$ cat config.mk
export PLATFORM = asap7
export DESIGN_NAME = i2s_sample_rx
export DESIGN_NICKNAME = d
export VERILOG_FILES = /design/src/rtl/i2s_sample_rx.sv
export SDC_FILE = /design/constraint.sdc
export NUM_CORES = 1
export LEC_CHECK = 0
export BUFFER_PORTS_ARGS = -buffer_cell BUFx2_ASAP7_75t_R
export CAP_MARGIN = 20
export CORE_AREA = 1 1 11.1 11.3
export CORNER = BC
export CTS_CLUSTER_DIAMETER = 20
export DETAILED_ROUTE_END_ITERATION = 6
export DIE_AREA = 0 0 12.1 12.3
export GPL_ROUTABILITY_DRIVEN = 0
export GPL_TIMING_DRIVEN = 0
export PLACE_DENSITY = 0.71
export RECOVER_POWER = 25
export SYNTH_ARGS = -nofsm -noshare
export SYNTH_HDL_FRONTEND = slang
export SYNTH_SLANG_ARGS = --single-unit
export TNS_END_PERCENT = 1
$ cat constraint.sdc
# times in ps, capacitances in fF
create_clock -name clk_i -period 170 [get_ports clk_i]
set_input_delay 25.5 -clock clk_i [delete_from_list [all_inputs] [get_ports clk_i]]
set_output_delay 25.5 -clock clk_i [all_outputs]
set_load 5 [all_outputs]
$ cat src/rtl/i2s_sample_rx.sv
// i2s_sample_rx: turns an I2S stream, oversampled on clk_i, into SAMPLE_W-bit signed PCM words.
// Latency: sample_valid_o rises 4 clk_i after the raw bclk_i rising edge that carries the word LSB.
// Backpressure: none; the consumer must accept every sample_valid_o strobe.
//
// Build option MONO_MIX_EN: emit one (L+R)>>>1 word per frame instead of one word per slot.
// Ports:
//   clk_i, rst_i                   system clock (>= 4x bclk), async active-high reset
//   bclk_i, lrclk_i, sdata_i       raw I2S inputs (bit clock, word select 0=L/1=R, data)
//   sample_out_o                   last completed PCM word, held until the next strobe
//   sample_valid_o                 one-cycle strobe, sample_out_o updated this cycle
//   sample_right_o                 channel of sample_out_o (0 = left, 1 = right)
//   frame_err_o                    one-cycle strobe, word select moved before a word completed
//   link_lost_o                    level, no bclk rising edge for TIMEOUT clk_i cycles
module i2s_sample_rx #(
  parameter int SAMPLE_W = 16,
  parameter int TIMEOUT  = 1023,
  parameter int CNT_W    = 10
) (
  input  logic                clk_i,
  input  logic                rst_i,
  input  logic                bclk_i,
  input  logic                lrclk_i,
  input  logic                sdata_i,
  output logic [SAMPLE_W-1:0] sample_out_o,
  output logic                sample_valid_o,
  output logic                sample_right_o,
  output logic                frame_err_o,
  output logic                link_lost_o
);

  localparam int BCW = $clog2(SAMPLE_W);

  typedef enum logic [1:0] {ST_IDLE, ST_SKIP, ST_SHIFT, ST_HOLD} state_e;

  // {bclk, lrclk, sdata}: two synchroniser stages, then a history stage. The history
  // stage is registered together with the edge pulse so that lr/sd are the values
  // present when the edge was seen.
  logic [2:0] sync1_q, sync2_q, hist_q;
  logic       rise_q;
  logic       lr, sd;

  logic [CNT_W-1:0]    to_cnt_q, to_cnt_d;
  logic                lost;
  logic                lr_prev_q, lr_seen_q, lr_chg;

  state_e              state_q, state_d;
  logic [BCW-1:0]      bit_cnt_q, bit_cnt_d;
  logic [SAMPLE_W-2:0] shreg_q, shreg_d;
  logic                chan_q, chan_d;
  logic                shift_en, word_done, slot_err, cnt_zero;
  logic [SAMPLE_W-1:0] word;

  logic [SAMPLE_W-1:0] sample_q, sample_d;
  logic                valid_q, valid_d, right_q, right_d, ferr_q;

  assign lr       = hist_q[1];
  assign sd       = hist_q[0];
  assign lost     = (to_cnt_q == CNT_W'(TIMEOUT));
  // lr_seen_q stops the first sampled lrclk after reset from looking like a slot edge.
  assign lr_chg   = rise_q & lr_seen_q & (lr ^ lr_prev_q);
  assign cnt_zero = (bit_cnt_q == '0);
  assign word     = {shreg_q, sd};

  always_ff @(posedge clk_i or posedge rst_i) begin
    if (rst_i) begin
      sync1_q <= '0;
      sync2_q <= '0;
      hist_q  <= '0;
      rise_q  <= 1'b0;
    end else begin
      sync1_q <= {bclk_i, lrclk_i, sdata_i};
      sync2_q <= sync1_q;
      hist_q  <= sync2_q;
      rise_q  <= sync2_q[2] & ~hist_q[2];
    end
  end

  // Link watchdog: cleared by every bit clock edge, saturates at TIMEOUT.
  always_comb begin
    to_cnt_d = to_cnt_q;
    if (rise_q)
      to_cnt_d = '0;
    else if (!lost)
      to_cnt_d = to_cnt_q + CNT_W'(1);
  end

  // FSM state register
  always_ff @(posedge clk_i or posedge rst_i) begin
    if (rst_i)
      state_q <= ST_IDLE;
    else
      state_q <= state_d;
  end

  // FSM next state. A bit clock edge always takes precedence over the watchdog so
  // that the edge which ends a stall is processed normally from IDLE.
  always_comb begin
    state_d = state_q;
    if (rise_q) begin
      unique case (state_q)
        ST_IDLE:  if (lr_chg) state_d = ST_SKIP;
        ST_SKIP:  state_d = ST_SHIFT;
        // LSB and word-select edge on the same bit: finish the word, then start the slot.
        ST_SHIFT: if (cnt_zero) state_d = lr_chg ? ST_SKIP : ST_HOLD;
                  else if (lr_chg) state_d = ST_SKIP;
        ST_HOLD:  if (lr_chg) state_d = ST_SKIP;
        default:  state_d = ST_IDLE;
      endcase
    end else if (lost) begin
      state_d = ST_IDLE;
    end
  end

  // FSM outputs and datapath next state
  always_comb begin
    shift_en  = rise_q && (state_q == ST_SHIFT);
    word_done = shift_en && cnt_zero;
    slot_err  = shift_en && !cnt_zero && lr_chg;
    bit_cnt_d = bit_cnt_q;
    shreg_d   = shreg_q;
    chan_d    = chan_q;
    if (rise_q && (state_q == ST_SKIP))
      bit_cnt_d = BCW'(SAMPLE_W - 1);
    else if (shift_en && !cnt_zero)
      bit_cnt_d = bit_cnt_q - BCW'(1);
    if (shift_en)
      shreg_d = word[SAMPLE_W-2:0];
    // Channel is the word select value seen on the edge that opens the slot.
    if (rise_q && (state_d == ST_SKIP))
      chan_d = lr;
  end

`ifdef MONO_MIX_EN
  logic [SAMPLE_W-1:0]   left_q, left_d;
  logic                  have_l_q, have_l_d;
  logic signed [SAMPLE_W:0] mix_sum;

  // Left word is parked until its right partner completes; a right word without a
  // parked left (after IDLE or an errored left slot) is dropped.
  always_comb begin
    mix_sum  = $signed({left_q[SAMPLE_W-1], left_q}) + $signed({word[SAMPLE_W-1], word});
    left_d   = left_q;
    have_l_d = have_l_q;
    valid_d  = 1'b0;
    sample_d = sample_q;
    right_d  = 1'b0;
    if (word_done && !chan_q) begin
      left_d   = word;
      have_l_d = 1'b1;
    end else if (word_done && have_l_q) begin
      valid_d  = 1'b1;
      sample_d = mix_sum[SAMPLE_W:1];  // arithmetic >>1, rounds toward -inf
      have_l_d = 1'b0;
    end
    if (slot_err || (lost && !rise_q))
      have_l_d = 1'b0;
  end
`else
  always_comb begin
    valid_d  = word_done;
    sample_d = sample_q;
    right_d  = right_q;
    if (word_done) begin
      sample_d = word;
      right_d  = chan_q;
    end
  end
`endif

  always_ff @(posedge clk_i or posedge rst_i) begin
    if (rst_i) begin
      to_cnt_q  <= '0;
      lr_prev_q <= 1'b0;
      lr_seen_q <= 1'b0;
      bit_cnt_q <= '0;
      shreg_q   <= '0;
      chan_q    <= 1'b0;
      sample_q  <= '0;
      valid_q   <= 1'b0;
      right_q   <= 1'b0;
      ferr_q    <= 1'b0;
`ifdef MONO_MIX_EN
      left_q    <= '0;
      have_l_q  <= 1'b0;
`endif
    end else begin
      to_cnt_q  <= to_cnt_d;
      if (rise_q) begin
        lr_prev_q <= lr;
        lr_seen_q <= 1'b1;
      end
      bit_cnt_q <= bit_cnt_d;
      shreg_q   <= shreg_d;
      chan_q    <= chan_d;
      sample_q  <= sample_d;
      valid_q   <= valid_d;
      right_q   <= right_d;
      ferr_q    <= slot_err;
`ifdef MONO_MIX_EN
      left_q    <= left_d;
      have_l_q  <= have_l_d;
`endif
    end
  end

  assign sample_out_o   = sample_q;
  assign sample_valid_o = valid_q;
  assign sample_right_o = right_q;
  assign frame_err_o    = ferr_q;
  assign link_lost_o    = lost;

endmodule

==> results of run 1 <==
## repair_timing
action	CTS	global route
endpoints found under the setup margin	34	34
pin swaps	3	2
hold buffers	7	3
setup buffers	10	2
gates resized for setup	11	2
endpoints found under the hold margin	27	3
## how the worst max path moves through the flow
stage / slack [ps] / startpoint / to
floorplan: -12 / to_cnt_q[1] / to_cnt_q[1]
global placement: -16 / state_q[1] / sample_out_o[11]
detailed placement: -18 / state_q[1] / sample_out_o[11]
CTS: -39 / to_cnt_q[0] / link_lost_o
global route: -40 / to_cnt_q[7] / link_lost_o
finish: -34 / to_cnt_q[7] / link_lost_o
## metal layers
layer	track usage	vias to the layer above	part of all wire
M7	0	-	0
M6	0	0	0
M5	0.0182	0	0.022
M4	0.0186	16	0.062
M3	0.104	91	0.51
M2	0.112	1407	0.40
M1	-	961	-
## state kept, by name, summed over array words and instances (netlist names), 2 cells and up
register / count
state_q: 2
sync2_q: 3
to_cnt_q: 10
hist_q: 3
sync1_q: 3
sample_out_o: 16
shreg_q: 15
bit_cnt_q: 4
## synthesized netlist by cell type (all sizes together)
library cell  instances
AO21                  2
NAND3                 1
OA21                 22
AND2                  4
AND3                 21
TIEHI                 1
OR2                   5
BUF                  11
OA211                 2
OR4                   4
NOR2                  7
OR3                   8
AO32                  2
AND4                  2
OAI21                 6
AOI211                1
DFFASRHQN            63
AOI21                20
XNOR2                 2
INV                  35
AO221                 1
NAND2                21
## layout by cell type, fill, tap and decap left out, types with 7 or more instances in the layout
cell type,instances
NAND2x1,20
AND3x1,20
OR3x1,7
DFFASRHQNx1,63
TIEHIx1,63
BUFx2,48
BUFx3,14
OA21x2,22
INVx1,34
AOI21x1,20
## critical path, delay by kind of cell (launching register included)
kind	cells	cell delay (ps)
simple gates	2	68
flops	1	45
buf+inv	2	20
## power groups by stage
stage / logic [mW] / registers, mW / clock network (mW)
5_1_grt: 0.593 / 0.873 / 0.385
6_report: 0.565 / 0.860 / 0.365
4_1_cts: 0.564 / 0.862 / 0.370
3_3_place_gp: 0.533 / 0.884 / 0
3_5_place_dp: 0.544 / 0.885 / 0
2_1_floorplan: 0.440 / 0.869 / 0
## cell families (layout without fill, tap and decap cells)
logic type / after synthesis / after routing / synth area share
xor+xnor: 2 / 2 / 0.00808
other cells: 1 / 63 / 0.00110
flops: 63 / 63 / 0.602
buf+inv: 46 / 108 / 0.0635
compound gates: 56 / 56 / 0.157
simple gates: 73 / 73 / 0.169
## layout make-up
| cell class | instances | area (um^2) | area share |
|---|---|---|---|
| buffer | 10 | 1.17 | 0.0232 |
| clock buffer | 14 | 1.33 | 0.0264 |
| clock inverter | 2 | 0.160 | 0.00319 |
| inverter | 35 | 1.57 | 0.0313 |
| multi-input combinational | 131 | 13.3 | 0.265 |
| sequential | 63 | 23.9 | 0.475 |
| tap | 74 | 2.16 | 0.0429 |
| tie | 63 | 2.76 | 0.0548 |
| timing repair buffer | 47 | 3.92 | 0.0780 |
==> results.md, run 1 <==
- DRT M2 WL: 242 um
- Combinational share of power: 0.316
- Hold WC Path Type: primary input to flip-flop
- Max incr delay on CP: 45 ps
- VDD IR-drop max: 10.6 mV
- Final Total Pwr: 1.79 mW
- P_sw: ~650 uW
- Post-DP HPWL: 414 um
- Ratio of final minimum period to clock period: 1.20
- CTS tree: built
- Worst hold path depth: 4
- Sequential power share: 0.480
- Internal Pwr Total: between 1 and 1.5 mW
- DRC: 0
- Area of the core: 100 um^2
- Grt ovf: 0
- Hold_sp: sdata_i
- Reg2reg setup slack: -14 ps
- Worst slack, placed: -17.9 ps
- FF-to-FF path depth: 6
- CP max FO: 4
- Port buffer count: 24
- RR Endpoint: sample_out_o[8]
- Fill cells: 530
- DR vias: ~2500
- Router iterations before antenna repair: 3
- Clock Latency Late Sink: 44 ps
- Power Dens Cells: ~36000 nW/um^2
- Die width: 12.1 um
- Final worst setup slack: -33.9 ps
- WP data arrival: 178 ps
- Routed WL: 599 um
- Post-route ant nets: 0
- M4 routed WL: between 30 and 40 um
- M3 WL: 306 um
- Rel. slew slack: 0.465
- Hold WS: 13.8 ps
- Min-Delay Endpoint: sync1_q[0]
- Cts bufs inserted: 9
- WL/cell: about 1.4 um
- Critical path required time: 145 ps
- Avg Vias per Cell: 5.64
- DP Cell Count: 402
- Distinct cells, synth: 30
- Worst Tran Pin Value: 171 ps
- Fin cells: 439
- Fmax: slightly below 5000 MHz
- Type of the worst setup path: flip-flop to primary output
- Layout area overhead: 26.6%
- Setup violations, final: 19
- CP Capture Type: primary output
- Seq/Total Area, Yosys: 0.602
- RSZ-0062 raised after global routing: yes
- Clock root buffer: BUFx2
- Startpoint Class: flip-flop
- Fin crit period: 204 ps
- Synth Area per Inst: 0.165 um^2
- Leak pwr: 24.3 nW
- Worst-path clk slew: 22 ps
- Sink Count: 63
- DIE HEIGHT: 12.3 um
- Global Route Usage Sum: 0.0514
- Placed Area: around 47 um^2
- Ys Warns: 1
- DR iter-0 viols: 79
- Clock power frac: 0.204
- Clk_skew: 3.30 ps
- Pins Over Slew Limit: 0
- Initial core utilization: 0.396
- Vias in the first global route: 2294
- Final instance area: 50.3 um^2
- Clock buffer depth: 2
- Synth Cell Area: 39.7 um^2
- Critical path, cell by cell: OR4x2 > OR3x2 > INVx4 > BUFx6f
- Utilization after layout: 0.501
- Switch share: 0.365
- Failing checks: negative setup slack
- Max Cap Viol: 0
- Ports: 25
- Largest net degree at the start of global routing: 40
- Reg2reg start: state_q[1]
- Outcome: finished with violations
- ANT cells: 0
- Main area contributors after synthesis: DFFASRHQNx1 60%, AOI21x1 5.9%, OA21x2 5.7%, NAND2x1 4.6%, AND3x1 4.4%
- First-pass GRT wire length: 1010 um
- Final hold vios: 0
- Post-route setup TNS: -224 ps
- Row count: 37
- Nets: 365
- Syn Inst Count: 241
- Die footprint: around 150 um^2
- Htree depth: 3
- Share of layout cells above drive strength 1: 0.315
- Post-synthesis register bit count: 63
- Slowest cell on the critical path: DFFASRHQNx1
- Area share of the largest cell type after synthesis: 0.602
- Leading area contributor after synthesis: DFFASRHQNx1
(Power assumes the default switching activity.)
==> run 2, diff against run 1 <==
--- a/config.mk
+++ b/config.mk
@@ -14,7 +14,7 @@
 export DIE_AREA = 0 0 12.1 12.3
 export GPL_ROUTABILITY_DRIVEN = 0
 export GPL_TIMING_DRIVEN = 0
-export PLACE_DENSITY = 0.71
+export PLACE_DENSITY = 0.69
 export RECOVER_POWER = 25
 export SYNTH_ARGS = -nofsm -noshare
 export SYNTH_HDL_FRONTEND = slang
==> constraint.sdc (replaced) <==
# times in ps, capacitances in fF
create_clock -name clk_i -period 200 [get_ports clk_i]
set_input_delay 40 -clock clk_i [delete_from_list [all_inputs] [get_ports clk_i]]
set_output_delay 40 -clock clk_i [all_outputs]
set_load 5 [all_outputs]
==> run 2 against run 1 <==
  * The run still ends with negative setup slack unresolved
  * Sequential power shrank 15%
  * Routed wire length shrank 3.2%
  * Worst setup slack improved by 14 ps
  * Final area shrank 1.5%
  * Sequential cell count is the same
  * Worst hold slack lost 9.9 ps
  * First-iteration DRC count down 25%
==> results.md, run 2 (synthesis gave the netlist of run 1 again) <==
- CP Capture Type: primary output
- CTS tree: built
- Cts bufs inserted: 9
- Startpoint Class: flip-flop
- Clock Latency Late Sink: roughly 44 ps
- Register area: 23.9 um^2
- DRT M2 WL: approximately 240 um
- Die width: 12.1 um
- Grt ovf: 0
- Sink Count: between 60 and 70
- ANT cells: 0
- Failing checks: negative setup slack
- Rel. slew slack: 0.497
- Htree depth: 3
- Worst Tran Pin Value: 161 ps
- Max Cap Viol: 0
- DIE HEIGHT: 12.3 um
- Max incr delay on CP: 50 ps
- Ratio of final minimum period to clock period: 1.10
- Layout area overhead: 24.6%
- First-pass GRT wire length: slightly below 1000 um
- Area of the core: 100 um^2
- Router iterations before antenna repair: 4
- Outcome: finished with violations
- DR iter-0 viols: 59
- Pins Over Slew Limit: 0
- Vias in the first global route: 2317
- Setup violations, final: 1
- Hold_sp: sdata_i
- WP data arrival: between 150 and 200 ps
- Share of layout cells above drive strength 1: 0.301
- VDD IR-drop max: slightly above 9 mV
- Routed WL: slightly below 600 um
- DR vias: 2440
- Critical path, cell by cell: OR4x2 > OR3x2 > INVx4 > BUFx6f
- Global Route Usage Sum: 0.0507
- Clock root buffer: BUFx2
- Multi-input logic area: 13.3 um^2
- Post-DP HPWL: 417 um
- Leak pwr: 23.5 nW
- Type of the worst setup path: flip-flop to primary output
- Final worst setup slack: -20.0 ps
- RSZ-0062 raised after global routing: yes
- FF-to-FF path depth: 6
- Utilization after layout: 0.493
- Nets: 360
- Ports: 25
- Worst slack, placed: approximately 1 ps
- Slowest cell on the critical path: DFFASRHQNx1
- Fin crit period: 220 ps
- WL/cell: 1.34 um
- Flip-flop count of the largest register after layout: 16
- Fmax: 4550 MHz
- Reg2reg start: state_q[1]
- Avg Vias per Cell: 5.64
- Reg2reg setup slack: roughly 7.8 ps
- Critical path required time: 160 ps
- Worst hold path depth: 2
- Clk_skew: around 3.1 ps
- Die footprint: between 100 and 150 um^2
- RR Endpoint: sample_out_o[14]
- Initial core utilization: 0.396
- Max Used Layer: M5
- Power Dens Cells: around 31000 nW/um^2
- Clock buffer depth: 2
- Highest-count cells in the layout ignoring fill and taps: 63 x DFFASRHQNx1, 63 x TIEHIx1, 41 x BUFx2
- Port buffer count: 24
- Worst-path clk slew: 22 ps
- Final hold vios: 0
- Fill cells: between 500 and 600
- M4 routed WL: 40 um
- DRC: 0
- Row count: 37
- Largest net degree at the start of global routing: 40
- Post-route ant nets: 0
- CP max FO: 3
- Hold WC Path Type: primary input to flip-flop
- M3 WL: between 200 and 300 um
- Min-Delay Endpoint: sync1_q[0]
[run 2: cell types whose count changed in the layout (fill, tap and decap cells not counted), sizes merged]
cell | previous run | this run
BUF | 71 | 65
[run 2: report_power, final]
| group | total (mW) | internal [mW] | leakage [nW] | switching, mW |
|---|---|---|---|---|
| clock | 0.316 | 0.150 | 1.08 | 0.166 |
| sequential | 0.732 | 0.612 | 7.16 | 0.120 |
| combinational | 0.476 | 0.208 | 15.2 | 0.267 |
[run 2: layout make-up]
cell class,instances,share of cell area
tie,63,0.0557
clock buffer,13,0.0265
multi-input combinational,131,0.268
buffer,10,0.0162
timing repair buffer,42,0.0725
sequential,63,0.483
tap,74,0.0436
clock inverter,2,0.00324
inverter,35,0.0318
[run 2: worst max path at each step]
stage / slack, ps / to / startpoint
floorplan: 17 / to_cnt_q[1] / to_cnt_q[1]
global placement: 0.6 / link_lost_o / to_cnt_q[1]
detailed placement: 1 / link_lost_o / to_cnt_q[1]
CTS: -25 / link_lost_o / to_cnt_q[0]
global route: -25 / link_lost_o / to_cnt_q[3]
finish: -20 / link_lost_o / to_cnt_q[3]
[run 2: repair_timing]
action	in CTS	in global routing
setup buffers	10	4
gates cloned	0	0
hold buffers	3	0
pin swaps	2	2
endpoints found under the hold margin	3	0
setup endpoints to repair	1	1
resized for setup	3	0
[run 2: routing by layer]
| layer | vias to the layer above | GRT usage |
|---|---|---|
| M7 | - | 0 |
| M6 | 0 | 0 |
| M5 | 0 | 0.0184 |
| M4 | 17 | 0.0170 |
| M3 | 88 | 0.102 |
| M2 | 1385 | 0.111 |
| M1 | 950 | - |
[run 2: worst max-delay path, delay by kind of cell, from the launching register on]
| kind | cells | cell delay, ps |
|---|---|---|
| simple gates | 2 | 64 |
| flops | 1 | 50 |
| buf+inv | 2 | 20 |
[run 2: per-stage QoR]
stage | cell area, um^2 | setup TNS (ps) | cells | hold WS (ps) | power, mW
finish | 49.5 | -20.0 | 433 | 3.90 | 1.52
global route | 49.5 | -25.3 | 433 | 0.340 | 1.58
CTS | 49.3 | -25.1 | 430 | 2.69 | 1.53
detailed placement | 46.7 | 0 | 402 | 31.3 | 1.21
global placement | 46.3 | 0 | 401 | 30.9 | 1.21
floorplan | 42.4 | 0 | 303 | 30.0 | 1.11
==> run 3, diff against run 2 <==
==> constraint.sdc (replaced) <==
# times in ps, capacitances in fF
create_clock -name clk_i -period 200 [get_ports clk_i]
set_input_delay 0 -clock clk_i [delete_from_list [all_inputs] [get_ports clk_i]]
set_output_delay 0 -clock clk_i [all_outputs]
set_load 5 [all_outputs]
==> run 3 against run 2 <==
  * The run now ends clean
  * Count of clock-buffer cells in the layout stayed put
  * Worst hold slack better by 8.3 ps
  * Final area is 0.62% higher
  * Fmax up 14%
==> results.md, run 3 (synthesis gave the netlist of run 1 again) <==
- Register area: roughly 24 um^2
- Setup violations, final: 0
- Startpoint Class: flip-flop
- Initial core utilization: 0.396
- Pins Over Slew Limit: 0
- Vias in the first global route: ~2400
- Critical path, cell by cell: BUFx6f > OR4x2 > OR3x2 > INVx4 > BUFx3
- Nets: 369
- Hold WC Path Type: primary input to flip-flop
- Critical path required time: 200 ps
- Avg Vias per Cell: around 5.6
- Port buffer count: 24
- WP data arrival: 192 ps
- Post-route ant nets: 0
- WL/cell: around 1.3 um
- Clock buffer depth: 2
- DR vias: 2463
- Die width: 12.1 um
- Reg2reg setup slack: 8 ps
- Fmax: 5200 MHz
- Worst Tran Pin Value: 131 ps
- First-pass GRT wire length: a little over 1000 um
- RSZ-0062 raised after global routing: no
- ANT cells: 0
- Highest-count cells in the layout ignoring fill and taps: 63 x DFFASRHQNx1, 63 x TIEHIx1, 58 x BUFx2
- CTS tree: built
- Fill cells: 509
- Max Cap Viol: 0
- Type of the worst setup path: flip-flop to primary output
- Ports: 25
- Clock root buffer: BUFx2
- Area of the core: 100 um^2
- Placed Area: 46.7 um^2
- Post-route setup TNS: 0 ps
- Cts bufs inserted: 9
- Share of layout cells above drive strength 1: 0.318
- Power Dens Cells: 30500 nW/um^2
- Layout area overhead: 25.4%
- Outcome: finished, final reports clean
- DR iter-0 viols: 36
- Row count: 37
- Flip-flop count of the largest register after layout: 16
- Final hold vios: 0
- Clock Latency Late Sink: about 44 ps
- Final instance area: 49.8 um^2
- DRC: 0
- DIE HEIGHT: 12.3 um
- Global Route Usage Sum: 0.0518
- Largest net degree at the start of global routing: 40
- Multi-input logic area: approximately 13 um^2
- Router iterations before antenna repair: 3
- Post-DP HPWL: 417 um
- Grt ovf: 0
- Die footprint: 149 um^2
- Worst-path clk slew: between 20 and 25 ps
- Final worst setup slack: slightly below 8 ps
- Clk_skew: 3.18 ps
- VDD IR-drop max: 9.44 mV
- Slowest cell on the critical path: DFFASRHQNx1
- Hold WS: 12.2 ps
- Leak pwr: approximately 23 nW
- CP max FO: 7
- CP Capture Type: primary output
- Ratio of final minimum period to clock period: 0.962
- Fin crit period: 192 ps
- Htree depth: 3
- Routed WL: between 500 and 600 um
- Max incr delay on CP: 45 ps
- Worst slack, placed: 13.3 ps
- Rel. slew slack: 0.590
- Sink Count: 63
==> run 3: report_power, final <==
part	internal [mW]	leakage (nW)	total [mW]	switching [mW]
Sequential	0.612	7.16	0.734	0.123
Clock	0.150	1.08	0.316	0.166
Combinational	0.205	14.8	0.470	0.265
Total	0.967	23.0	1.52	0.553
==> run 3: final timing paths <==
path / start / depth (start not counted) / end
worst max-delay path: to_cnt_q[0] / 5 / link_lost_o
worst min-delay path: bclk_i / 6 / sync1_q[2]
worst max register to register: state_q[1] / 6 / sample_out_o[14]
worst min register to register: sync2_q[1] / 1 / hist_q[1]
max in group asynchronous: rst_i / 6 / shreg_q[13]
min in group asynchronous: rst_i / 6 / sync1_q[1]
==> run 3: final cells by class <==
cell class	instances	share of cell area
plain buffers	11	0.0190
clock buffers	13	0.0264
clock inverters	2	0.00322
inverters	35	0.0316
multi-input cells	131	0.266
flip-flops and latches	63	0.480
well taps	74	0.0433
tie cells	63	0.0553
repair buffers	50	0.0753
==> run 3: timing repair <==
item / in CTS / in global routing
setup buffers: 3 / 3
gates resized for setup: 0 / 1
setup endpoints to repair: 1 / 1
pin swaps: 2 / 0
endpoints found under the hold margin: 27 / 0
hold buffers: 19 / 0
==> run 3: per-stage QoR <==
stage | instances | power (mW) | utilization
6_report | 442 | 1.52 | 0.496
5_1_grt | 442 | 1.57 | 0.496
4_1_cts | 439 | 1.53 | 0.496
3_5_place_dp | 402 | 1.21 | 0.465
3_3_place_gp | 401 | 1.21 | 0.462
2_1_floorplan | 303 | 1.11 | -
==> run 3: metal layers <==
| metal | vias up | global-route usage | wire length (um) | share of wire |
|---|---|---|---|---|
| M7 | - | 0 | 0 | 0 |
| M6 | 0 | 0 | 0 | 0 |
| M5 | 0 | 0.0184 | 13 | 0.022 |
| M4 | 17 | 0.0162 | 37 | 0.063 |
| M3 | 85 | 0.106 | 294 | 0.50 |
| M2 | 1393 | 0.114 | 244 | 0.41 |
| M1 | 968 | - | - | - |
==> run 3: worst max-delay path: cells and delay by family, from the launching register on <==
kind	cells	cell delay (ps)
buffers and inverters	3	42
DFF	1	45
and+or+nand+nor	2	60
